[src/rtl/media_min.sv]
// -----------------------------------------------------------------------------
// media_min
// Downstream consumer of the three-channel minimum stage. Collects 2^LOG2N
// unsigned 8-bit samples over an active-low dav / rfd handshake, then offers
// their truncated (floor) mean over a second dav / rfd handshake. Upstream is
// stalled (rfd_in low) from the last sample of a block until the mean has been
// taken by the downstream consumer.
//
// Parameters:
//   LOG2N     log2 of samples per mean, legal range 1..4
// Ports:
//   clock     in   system clock, all state changes on posedge
//   reset_    in   asynchronous reset, active low
//   dav_in_   in   upstream data available, active low
//   x         in   upstream sample, valid while dav_in_ = 0
//   rfd_in    out  ready-for-data to upstream
//   media     out  mean of the last completed block of samples
//   dav_out_  out  data available to downstream, active low
//   rfd_out   in   downstream ready-for-data
// -----------------------------------------------------------------------------
module media_min #(
  parameter int LOG2N = 2
) (
  input  logic       clock,
  input  logic       reset_,
  input  logic       dav_in_,
  input  logic [7:0] x,
  output logic       rfd_in,
  output logic [7:0] media,
  output logic       dav_out_,
  input  logic       rfd_out
);

  // Accumulator is wide enough for 255 * 2^LOG2N, so it can never wrap.
  localparam int AW = 8 + LOG2N;

  localparam logic [1:0] S0 = 2'd0;  // wait for a sample
  localparam logic [1:0] S1 = 2'd1;  // wait for upstream to release dav_in_
  localparam logic [1:0] S2 = 2'd2;  // mean ready, wait for downstream ready
  localparam logic [1:0] S3 = 2'd3;  // mean offered, wait for downstream ack

  logic [1:0]       state_q, state_d;
  logic [AW-1:0]    acc_q, acc_d;
  logic [LOG2N-1:0] cnt_q, cnt_d;
  logic             rfd_in_q, rfd_in_d;
  logic             dav_out_q, dav_out_d;
  logic [7:0]       media_q, media_d;

  // Next-state and datapath decode for the handshake FSM.
  always_comb begin
    state_d   = state_q;
    acc_d     = acc_q;
    cnt_d     = cnt_q;
    rfd_in_d  = rfd_in_q;
    dav_out_d = dav_out_q;
    media_d   = media_q;
    case (state_q)
      S0: begin
        if (dav_in_ == 1'b0) begin
          // x is sampled only here, once per upstream handshake.
          acc_d    = acc_q + {{LOG2N{1'b0}}, x};
          cnt_d    = cnt_q + LOG2N'(1'b1);
          rfd_in_d = 1'b0;
          state_d  = S1;
        end else begin
          state_d = S0;
        end
      end
      S1: begin
        if (dav_in_ == 1'b1) begin
          // cnt wraps to zero exactly when the 2^LOG2N-th sample went in.
          if (cnt_q == '0) begin
            media_d = acc_q[AW-1:LOG2N];
            acc_d   = '0;
            state_d = S2;
          end else begin
            rfd_in_d = 1'b1;
            state_d  = S0;
          end
        end else begin
          state_d = S1;
        end
      end
      S2: begin
        // Upstream stays stalled; dav_in_ has no effect until back in S0.
        if (rfd_out == 1'b1) begin
          dav_out_d = 1'b0;
          state_d   = S3;
        end else begin
          state_d = S2;
        end
      end
      S3: begin
        if (rfd_out == 1'b0) begin
          dav_out_d = 1'b1;
          rfd_in_d  = 1'b1;
          state_d   = S0;
        end else begin
          state_d = S3;
        end
      end
      default: begin
        state_d   = S0;
        acc_d     = '0;
        cnt_d     = '0;
        rfd_in_d  = 1'b1;
        dav_out_d = 1'b1;
      end
    endcase
  end

  // State and output registers; reset discards any partial block or pending mean.
  always_ff @(posedge clock or negedge reset_) begin
    if (!reset_) begin
      state_q   <= S0;
      acc_q     <= '0;
      cnt_q     <= '0;
      rfd_in_q  <= 1'b1;
      dav_out_q <= 1'b1;
      media_q   <= 8'd0;
    end else begin
      state_q   <= state_d;
      acc_q     <= acc_d;
      cnt_q     <= cnt_d;
      rfd_in_q  <= rfd_in_d;
      dav_out_q <= dav_out_d;
      media_q   <= media_d;
    end
  end

  assign rfd_in   = rfd_in_q;
  assign dav_out_ = dav_out_q;
  assign media    = media_q;

endmodule

[config.mk]
export PLATFORM = ihp-sg13g2
export DESIGN_NAME = media_min
export DESIGN_NICKNAME = d
export VERILOG_FILES = /design/src/rtl/media_min.sv
export SDC_FILE = /design/constraint.sdc
export NUM_CORES = 1
export LEC_CHECK = 0
export BUFFER_PORTS_ARGS = -buffer_cell sg13g2_buf_2
export CELL_PAD_IN_SITES_DETAIL_PLACEMENT = 2
export CELL_PAD_IN_SITES_GLOBAL_PLACEMENT = 2
export CORE_MARGIN = 22
export CORE_UTILIZATION = 40
export CTS_CLUSTER_DIAMETER = 30
export CTS_CLUSTER_SIZE = 4
export DETAILED_ROUTE_END_ITERATION = 6
export PLACE_DENSITY_LB_ADDON = 0.2
export SYNTH_ARGS = -nofsm -noshare
export SYNTH_HDL_FRONTEND = slang
export SYNTH_SLANG_ARGS = --single-unit
[constraint.sdc]
create_clock -name clock -period 3.1 [get_ports clock]
set_input_delay 0 -clock clock [delete_from_list [all_inputs] [get_ports clock]]
set_output_delay 0 -clock clock [all_outputs]
set_load 0.005 [all_outputs]
### Word-level counts from Yosys, hierarchy flattened

Index checks and enable logic that the tools add are counted.

| operators by class | value |
|---|---|
| add/subtract/negate cells | 2 |
| equality and inequality tests | 9 |
| muxes and demuxes | 17 |
| bitwise operators | 1 |
| reductions and logical operators | 10 |

Operator list:

| cell | count |
|---|---|
| 10-bit two-way mux | 3 |
| 10-bit case mux with 2 select lines | 1 |
| 2-bit inequality test, second input constant | 6 |
| 10-bit by 8-bit adder with 10-bit output | 1 |
| 2-bit case mux with 4 select lines | 1 |
| 1-bit two-way mux | 7 |
| 2-bit two-way mux | 3 |
| 3-bit AND reduction | 2 |
| 5-bit AND reduction | 1 |
| 2-bit == test, second input constant | 2 |
| 2-bit zero test | 2 |
| 4-bit AND reduction | 1 |
| 2-bit nonzero test | 2 |
| 1-bit case mux with 3 select lines | 1 |
| 3-bit nonzero test | 1 |
| 2-bit by 1-bit adder with 2-bit output, second input constant | 1 |
| 2-bit by 1-bit == test with 1-bit output, second input constant | 1 |
| 1-bit case mux with 2 select lines | 1 |
| 2-bit AND reduction | 1 |
| 1-bit NOT | 1 |

| storage, ports and cells | value |
|---|---|
| bits in registers | 24 |
| output and inout port bits | 10 |
| logic and storage cells | 45 |

### Logic depth before layout (Yosys ltp)

Gate-level depths: netlist of the first run.

| logic depth | value |
|---|---|
| depth in word-level cells | 4 |
| depth in mapped cells | 8 |

### Least setup slack after synthesis of the first run

Ideal clock, no wire load.

| path | value |
|---|---|
| path type | register to register |
| start point | register acc_q[0] |
| end point | register acc_q[5] |
| library setup time | 127 ps |
| arrival | 1067 ps |
| setup slack | 1905 ps |
| stages on the path, launching flop included | 8 |
| cells stage by stage | dfrbpq_1 > nand3_1 > a221oi_1 > or3_1 > a21oi_1 > or3_1 > a21o_1 > a22oi_1 |

| on the way | value |
|---|---|
| word-level cells in the longest chain between the ends | 3 |

Ends and longest elaborated chain:

| element | RTL line | source |
|---|---|---|
| from (decl) | 43 | `logic [AW-1:0] acc_q, acc_d;` |
| from (signal assigned) | 116 | `acc_q <= '0;` |
| from (signal assigned) | 123 | `acc_q <= acc_d;` |
| 10-bit by 8-bit adder with 10-bit output | 61 | `acc_d = acc_q + {{LOG2N{1'b0}}, x};` |
| 10-bit two-way mux | 59 | `if (dav_in_ == 1'b0) begin` |
| 10-bit case mux with 2 select lines | 57 | `case (state_q)` |

No other way between the ends. The select of a mux whose other input is x is not followed.
A chain may end at the register's enable or synchronous reset.

### Final worst setup path of the first run

| path | value |
|---|---|
| start point | register acc_q[1] |
| end point | register acc_q[7] |

The elaborated chain is that of the path after synthesis.

==> impl_metrics.ini, run 1 <==
[sta]
rsz0062_at_grt = no
drv_slew = 0
setup_viol = 0
fmax_mhz = 634.1
finalHoldViolCount = 0
min_period_over_period = 0.5087
tightest_slew_ns = 0.3386
relSlewSlack = 0.8650
drv_fanout = 0
setup_ws_ns = 1.523
skew_ns = 0.005621
layout_min_cycle_time_ns = 1.577
setup_tns_ns = 0

[floorplan]
die_w_um = 123.5
nWellTaps = 0
rows = 20
die_area_um2 = 15250
die_h_um = 123.5
initial_core_util = 0.4221
coreArea_um2 = 5988
ioPinCount = 22

[worst_setup_path]
path_max_fanout = 5
path_class = reg2reg
required_ns = 3.18
crit_path_end_kind = register
cp-start-kind = register
critPathArrivalTime_ns = 1.66

[logic_synthesis]
synthesis.nets = 170
synth_top_cell_by_area = dfrbpq_1
synth.area.top_cells = dfrbpq_1 (47%), mux2_1 (7.2%), o21ai_1 (5.4%), nor2_1 (4.6%), nand2_1 (4.3%)
syn-mean-instance-area_um2 = 16.00
syn_area_um2 = 2527
synthCells = 158
synth-seq-area-share = 0.4652
yosysTopAreaCellShare = 0.4652
ys_ff_latch = 24
synth_cell_types = 24
yosysWarnings = 1

[drt]
avgViaCountPerCell = 6.383
final_antenna_net_count = 0
post-route-drc-count = 0
firstDrtPassIters = 4
initialDrtViolationCount = 36
vias = 1200
post_drt_wl_per_cell_um = 28.24
routed_wl_um = 5309

[clocking]
cts_hold_buf = 0
cts.htree.levels = 2
ctsResizeCount = 0
cts_buffer_depth = 2
path_clk_slew_ns = 0.05
clock_latency_ns = 0.19
cts_setup_buffers = 0
cts_root_buf = buf_4
clock-sinks = 24
cts_tree = built
cts_buffers = 5

[finish]
drive_above_1_share = 0.1543
num-fill-cells = 400
final_cell_area_um2 = 2798
nets = 202
finalCoreUtilization = 0.4673
area_growth_pct = 10.70
antenna_cells = 0

[hold_path]
hp-class = in2async

[pwr]
irDropWorstVdd_mv = 3.509
report.power.total_w = 0.001163
powerDensity_nw_per_um2 = 415.7
p_leak_nw = 205.9

[grt]
grt_pass1_wl_um = 8632
grtUsageTotal = 0.04978
grt_pass1_vias = 1339
grt.overflow.total = 0
grt_max_degree = 9
antenna_found_initial = 0

[placement]
dp_hpwl_um = 4187
gp_congestion = 0.4871
dp_slack_ns = 1.562
placedInstanceArea_um2 = 2725
io_buffers = 21

[status]
status = finished clean

[run]
cap_viol_max_count = 0
-- worst max-delay path: stages, from the launching register on --
cell      delay, ns
dfrbpq_1       0.24
nand3_1        0.13
a221oi_1       0.34
nand2_1        0.18
a21oi_1        0.16
xnor2_1        0.15
a21o_1         0.15
a21o_1         0.10
-- flip-flops by register name, indices dropped and copies added (netlist names) --
signal    flops
media         8
cnt_q         2
dav_out_      1
state_q       2
rfd_in        1
acc_q        10
-- cell usage after synthesis --
master,count
xor2_1,2
xnor2_1,7
nand3_1,5
nor4_1,1
and2_1,5
buf_4,3
a21oi_1,12
nor2_1,16
nand2b_2,1
or3_1,2
nor2b_1,1
mux2_1,10
nor3_2,2
nand2b_1,1
o21ai_1,15
nor3_1,6
a221oi_1,5
dfrbpq_1,24
or2_1,2
a21o_1,7
inv_1,13
nand2_1,15
a22oi_1,2
buf_1,1
-- cells by family (layout without fill, tap and decap cells) --
group,after synthesis,after routing,synth area share
AOI/OAI and AO/OA,41,41,0.1694
xor gates and xnor gates,9,9,0.05169
buffers and inverters,17,47,0.04810
DFF,24,24,0.4652
muxes,10,10,0.07179
and+or+nand+nor,57,57,0.1938
-- final cells by class --
cell class	instances	area, µm²	share of cell area
inverter	13	70.76	0.02529
clock buffer	5	72.58	0.02594
sequential	24	1176	0.4202
multi-input combinational	117	1230	0.4397
timing repair buffer	29	248.6	0.08885
-- per-layer routing --
metal,routed length (µm),track usage,share of wire,vias to the layer above
Metal1,-,-,-,631
Metal2,3093,0.1352,0.58,558
Metal3,2182,0.07190,0.41,11
Metal4,33,0,0.0062,0
Metal5,0,0,0,-
-- worst paths after layout --
kind / startpoint / endpoint / slack [ns] / cells past startpoint
max in group asynchronous: reset_ / media[4]$_DFFE_PN0P_ / 2.78 / 2
min reg2reg: state_q[1]$_DFF_PN0_ / rfd_in$_DFFE_PN1P_ / 0.30 / 1
max reg2reg: acc_q[1]$_DFFE_PN0P_ / acc_q[7]$_DFFE_PN0P_ / 1.52 / 7
max: acc_q[1]$_DFFE_PN0P_ / acc_q[7]$_DFFE_PN0P_ / 1.52 / 7
min: reset_ / acc_q[0]$_DFFE_PN0P_ / 0.02 / 1
min in group clock: rfd_out / state_q[0]$_DFF_PN0_ / 0.03 / 3
-- where the power goes --
group          internal, W  switching, W
clock network    0.0000595     0.0000672
logic             0.000169      0.000184
registers         0.000605     0.0000776
total             0.000834      0.000329
-- stage by stage --
step	std cells	hold slack [ns]
detailed placement	183	0.2243
CTS	188	0.01834
floorplan	158	0.09701
finish	188	0.01725
global placement	183	0.2178
global route	188	0.01096
-- placed cells by master (no fill, tap or decap), drive strengths merged, types with 7 or more instances in the layout --
master  synthesis  routed
inv            13      13
dfrbpq         24      24
nand2          15      15
buf             4      34
nor2           16      16
o21ai          15      15
nor3            8       8
a21o            7       7
xnor2           7       7
mux2           10      10
a21oi          12      12
No activity file was read; power rests on OpenSTA's default activity.
==> run 2, diff against run 1 <==
--- a/config.mk
+++ b/config.mk
@@ -5,11 +5,12 @@
 export SDC_FILE = /design/constraint.sdc
 export NUM_CORES = 1
 export LEC_CHECK = 0
+export ABC_AREA = 1
 export BUFFER_PORTS_ARGS = -buffer_cell sg13g2_buf_2
 export CELL_PAD_IN_SITES_DETAIL_PLACEMENT = 2
 export CELL_PAD_IN_SITES_GLOBAL_PLACEMENT = 2
 export CORE_MARGIN = 22
-export CORE_UTILIZATION = 40
+export CORE_UTILIZATION = 32
 export CTS_CLUSTER_DIAMETER = 30
 export CTS_CLUSTER_SIZE = 4
 export DETAILED_ROUTE_END_ITERATION = 6
==> constraint.sdc (replaced) <==
create_clock -name clock -period 1.4 [get_ports clock]
set_input_delay 0 -clock clock [delete_from_list [all_inputs] [get_ports clock]]
set_output_delay 0 -clock clock [all_outputs]
set_load 0.005 [all_outputs]
==> run 2 against run 1 <==
Net effect:
- worst hold slack gained 0.0076 ns
- fmax is 24% higher
- global-route usage down 1.0 points
- critical path depth is 6 higher
- clock skew decreased by 0.0017 ns
- total power is 120% higher
- first-iteration DRC count fell by 61%
- sequential cell count unchanged
- sequential share of layout area grew 3.7 points
- routed wire length decreased by 17%
- critical endpoint is now acc_q[9]$_DFFE_PN0P_
- largest power group unchanged
==> impl_metrics.ini, run 2 <==
[status]
status = finished clean

[logic_synthesis]
syn_area_um2 = 2241
synthesis.nets = 160
yosysTopAreaCellShare = 0.5247
synth-seq-area-share = 0.5247
synth_top_cell_by_area = dfrbpq_1
ys_ff_latch = 24
synthCells = 148
synth.area.top_cells = dfrbpq_1 (52%), o21ai_1 (9.3%), nand2_1 (8.4%), inv_1 (5.1%), nand2_2 (4.4%)
synth_cell_types = 21
synth_top_flop_cell = dfrbpq_1
ys_top_cells_by_count = nand2_1 (26), dfrbpq_1 (24), o21ai_1 (23)
yosysWarnings = 1
yosysMostFrequentCell = nand2_1
syn-mean-instance-area_um2 = 15.14

[clocking]
cts_root_buf = buf_4
clock-sinks = 24
cts_tree = built
cts_buffers = 5
cts_buffer_depth = 2
path_clk_slew_ns = 0.05
cts.htree.levels = 2
clock_latency_ns = 0.19

[finish]
stdcell_count = 182
num-fill-cells = 469
nets = 196
mostFrequentLayoutCell = nand2_1
drive_above_1_share = 0.2088
ff_latch_area_um2 = 1176
area_growth_pct = 14.74
top_register = acc_q
finalCoreUtilization = 0.3878
largest_reg_flops = 10
multi_input_comb_area_um2 = 936.2
antenna_cells = 0
layout_common_cells = nand2_1 (26), dfrbpq_1 (24), o21ai_1 (23), inv_1 (21), buf_2 (21)

[grt]
metal3_usage = 0.06149
grt_max_degree = 9
antenna_found_initial = 0
grt.busiest_layer = Metal2
grt.overflow.total = 0
grt_pass1_wl_um = 7113
grtUsageTotal = 0.03947
grt_pass1_vias = 1182
use_metal2 = 0.1014
grt_use_metal4 = 0

[sta]
drv_fanout = 0
setup_viol = 0
skew_ns = 0.003877
tightest_slew_ns = 0.2247
finalHoldViolCount = 0
drv_slew = 0
layout_min_cycle_time_ns = 1.268
fmax_mhz = 788.9
min_period_over_period = 0.9054
relSlewSlack = 0.9104
setup_tns_ns = 0

[drt]
post_drt_wl_per_cell_um = 24.26
final_antenna_net_count = 0
routed_wl_um = 4416
vias = 1066
post-route-drc-count = 0
initialDrtViolationCount = 14
avgViaCountPerCell = 5.857
firstDrtPassIters = 4

[pwr]
powerDensity_nw_per_um2 = 997.6
irDropWorstVdd_mv = 12.21
p_leak_nw = 257.9

[placement]
dp.cells = 175
dp_hpwl_um = 3593
io_buffers = 21
gp_congestion = 0.4877

[run]
cap_viol_max_count = 0

[floorplan]
coreArea_um2 = 6630
initial_core_util = 0.3380
rows = 21
nWellTaps = 0
die_w_um = 127.7
die_h_um = 127.7
ioPinCount = 22
die_area_um2 = 16300

[hold_path]
min_to = dav_out_$_DFFE_PN1P_
worstHoldStart = rfd_out
hp-class = in2reg
min_path_cells = 3

[worst_setup_path]
r2r_cells = 13
required_ns = 1.47
r2r_slack_ns = 0.13
crit_start = acc_q[0]$_DFFE_PN0P_
rr_startpoint = acc_q[0]$_DFFE_PN0P_
r2r-end = acc_q[9]$_DFFE_PN0P_
path_max_fanout = 4
path_class = reg2reg
cp-start-kind = register
critPathArrivalTime_ns = 1.34
crit_path_end_kind = register
-- run 2: cell count changes after synthesis, sizes merged, moves of 3 or more --
cell / before / now
nand2: 15 / 35
inv: 13 / 22
mux2: 10 / 2
nor2: 16 / 8
o21ai: 15 / 23
a21o: 7 / 1
nor3: 8 / 2
a221oi: 5 / 0
and2: 5 / 0
xnor2: 7 / 2
buf: 4 / 1
-- run 2: per-layer routing --
| layer | vias to the layer above | wire length, µm |
|---|---|---|
| Metal1 | 565 | - |
| Metal2 | 495 | 2474 |
| Metal3 | 6 | 1900 |
| Metal4 | 0 | 41 |
| Metal5 | - | 0 |
-- run 2: repair_timing --
action,4_1_cts,5_1_grt
resized for setup,0,0
endpoints found under the hold margin,0,2
setup buffers,0,1
hold buffers,0,1
setup endpoints to repair,0,1
-- run 2: how the worst max path moves through the flow --
stage	end	cells after the start	slack, ns
CTS	acc_q[9]$_DFFE_PN0P_	13	0.11
detailed placement	acc_q[9]$_DFFE_PN0P_	13	0.13
finish	acc_q[9]$_DFFE_PN0P_	13	0.13
global placement	media[6]$_DFFE_PN0P_	7	0.19
floorplan	acc_q[9]$_DFFE_PN0P_	13	0.28
global route	acc_q[9]$_DFFE_PN0P_	13	-0.01
-- run 2: area by class of cell --
class                      instances  area share
multi-input combinational        101      0.3642
sequential                        24      0.4573
timing repair buffer              30      0.1030
clock buffer                       5     0.02823
inverter                          22     0.04728
-- run 2: critical path, stage by stage (launching register included) --
cell	delay, ns
dfrbpq_1	0.21
nand2_2	0.09
o21ai_1	0.16
nand2_2	0.09
nand2_2	0.05
nand2_2	0.06
nand2_2	0.04
nand3_1	0.08
nand2_2	0.06
nand2_2	0.05
nand2_2	0.05
nand3_1	0.07
nand2_1	0.05
nor2b_2	0.09
-- run 2: power by group --
group          internal (W)  switching, W
combinational      0.000337      0.000459
sequential          0.00137      0.000129
clock              0.000132      0.000142
-- run 2: metrics by stage --
stage | setup WS, ns | total power (W) | hold WS (ns) | area (µm²)
floorplan | 0.2766 | 0.002014 | 0.09701 | 2241
global placement | 0.1944 | 0.002271 | 0.2099 | 2475
detailed placement | 0.1290 | 0.002312 | 0.2084 | 2475
CTS | 0.1062 | 0.002596 | 0.002803 | 2547
global route | -0.01307 | 0.002741 | 0.02301 | 2571
finish | 0.1325 | 0.002565 | 0.02482 | 2571
-- run 2: logic make-up after synthesis --
logic type,share of synthesized area
AO/OA/AOI/OAI,0.1393
multiplexers,0.01619
XOR/XNOR,0.03239
buffers and inverters,0.05749
flip-flops,0.5247
AND/OR/NAND/NOR,0.2300
==> run 3, diff against run 2 <==
--- a/config.mk
+++ b/config.mk
@@ -10,7 +10,7 @@
 export CELL_PAD_IN_SITES_DETAIL_PLACEMENT = 2
 export CELL_PAD_IN_SITES_GLOBAL_PLACEMENT = 2
 export CORE_MARGIN = 22
-export CORE_UTILIZATION = 32
+export CORE_UTILIZATION = 36
 export CTS_CLUSTER_DIAMETER = 30
 export CTS_CLUSTER_SIZE = 4
 export DETAILED_ROUTE_END_ITERATION = 6
==> constraint.sdc (replaced) <==
create_clock -name clock -period 1.3 [get_ports clock]
set_input_delay 0 -clock clock [delete_from_list [all_inputs] [get_ports clock]]
set_output_delay 0 -clock clock [all_outputs]
set_load 0.005 [all_outputs]
==> run 3 against run 2 <==
Net effect:
- total power up 9.5%
- clock power grew 10%
- final cell count is 2.7% higher
- worst hold slack is essentially flat
- critical path depth is the same
- clock-buffer cell count did not move
- critical endpoint unchanged
- largest cell class unchanged
==> impl_metrics.ini, run 3 (synthesis results as in run 2) <==
[placement]
io_buffers = 21
dp_hpwl_um = 3646
dp_slack_ns = 0.04996
gp_congestion = 0.4876

[drt]
vias = 1053
post_drt_wl_per_cell_um = 24.11
initialDrtViolationCount = 50
post-route-drc-count = 0
final_antenna_net_count = 0
firstDrtPassIters = 4
avgViaCountPerCell = 5.631
routed_wl_um = 4509

[clocking]
clock_latency_ns = 0.19
cts_tree = built
cts.htree.levels = 2
cts_buffers = 5
path_clk_slew_ns = 0.05
cts_buffer_depth = 2
cts_root_buf = buf_4
clock-sinks = 24

[worst_setup_path]
required_ns = 1.38
path_class = reg2reg
crit_top_cell = nand2_2
r2r_slack_ns = 0.09
crit_family = simple AND/OR/NAND/NOR gates
worst_path_largest_cell_delay_ns = 0.20
worst-path-buf-inv = 0
slowest_stage = dfrbpq_2
path_max_fanout = 4
cp-start-kind = register
critPathArrivalTime_ns = 1.29
crit_path_end_kind = register
cp_cell_sequence = nand2_2, o21ai_1, nand2_2, nand2_2, nand2_2, nand2_2, nand3_1, nand2_2, nand2_2, nand2_2, nand3_1, nand2_1, nor2b_2

[finish]
largest_reg_flops = 10
area_growth_pct = 16.03
finalCoreUtilization = 0.4369
ff_latch_area_um2 = 1178
mostFrequentLayoutCell = nand2_1
drive_above_1_share = 0.2086
num-fill-cells = 415
layout_common_cells = nand2_1 (26), o21ai_1 (23), dfrbpq_1 (23), inv_1 (21), buf_2 (21)
antenna_cells = 0
nets = 201
top_register = acc_q
multi_input_comb_area_um2 = 936.2

[floorplan]
die_area_um2 = 15100
ioPinCount = 22
die_h_um = 122.9
die_w_um = 122.9
rows = 20
coreArea_um2 = 5951
nWellTaps = 0
initial_core_util = 0.3765

[sta]
setup_ws_ns = 0.08719
min_period_over_period = 0.9329
drv_fanout = 0
finalHoldViolCount = 0
relSlewSlack = 0.9052
drv_slew = 0
skew_ns = 0.005103
layout_min_cycle_time_ns = 1.213
setup_viol = 0
fmax_mhz = 824.5
tightest_slew_ns = 0.2377
hold_ws_ns = 0.02492

[grt]
grtUsageTotal = 0.04275
antenna_found_initial = 0
grt.overflow.total = 0
grt_pass1_vias = 1176
grt_pass1_wl_um = 7329
grt_max_degree = 9

[status]
status = finished clean

[hold_path]
hp-class = in2reg

[pwr]
p_leak_nw = 212.0
irDropWorstVdd_mv = 5.679
powerDensity_nw_per_um2 = 1080
report.power.total_w = 0.002808

[run]
cap_viol_max_count = 0
[run 3: cell count changes in the layout (fill, tap and decap cells not counted), sizes merged]
cell / change
buf: +6
dlygate4sd3: -1
[run 3: final timing paths]
kind,from,end,cells past startpoint
max,acc_q[0]$_DFFE_PN0P_,acc_q[9]$_DFFE_PN0P_,13
min,rfd_out,state_q[0]$_DFF_PN0_,3
max reg2reg,acc_q[0]$_DFFE_PN0P_,acc_q[9]$_DFFE_PN0P_,13
min reg2reg,media[5]$_DFFE_PN0P_,media[5]$_DFFE_PN0P_,2
max in group asynchronous,reset_,media[7]$_DFFE_PN0P_,2
min in group asynchronous,reset_,media[0]$_DFFE_PN0P_,1
[run 3: metrics by stage]
step	std cells	setup TNS [ns]	cell area, µm²
after detailed placement	177	0	2489
after global routing	187	-0.01939	2600
after CTS	182	0	2562
after floorplan	148	0	2241
after global placement	177	0	2489
final	187	0	2600
[run 3: worst min-delay path: cells and delay by family]
family                 cells  cell delay [ns]
buffers and inverters      1             0.06
and+or+nand+nor            2             0.12
[run 3: routing by layer]
metal	track usage	vias to the layer above	routed length [µm]
Metal5	0	-	0
Metal1	-	575	-
Metal3	0.06249	7	1811
Metal2	0.1153	471	2652
Metal4	0	0	45
[run 3: final cells by class]
type / count / share of cell area
flip-flops and latches: 24 / 0.4529
multi-input cells: 101 / 0.3601
repair buffers: 35 / 0.1124
inverters: 22 / 0.04676
clock buffers: 5 / 0.02791
[run 3: where the power goes]
| group | switching [W] | internal, W |
|---|---|---|
| registers | 0.000139 | 0.00147 |
| clock network | 0.000160 | 0.000142 |
| logic | 0.000513 | 0.000380 |
| total | 0.000812 | 0.00200 |
[run 3: timing repair]
item / CTS / global route
setup endpoints to repair: 0 / 3
setup buffers: 0 / 5
hold buffers: 0 / 0
gates resized for setup: 0 / 1
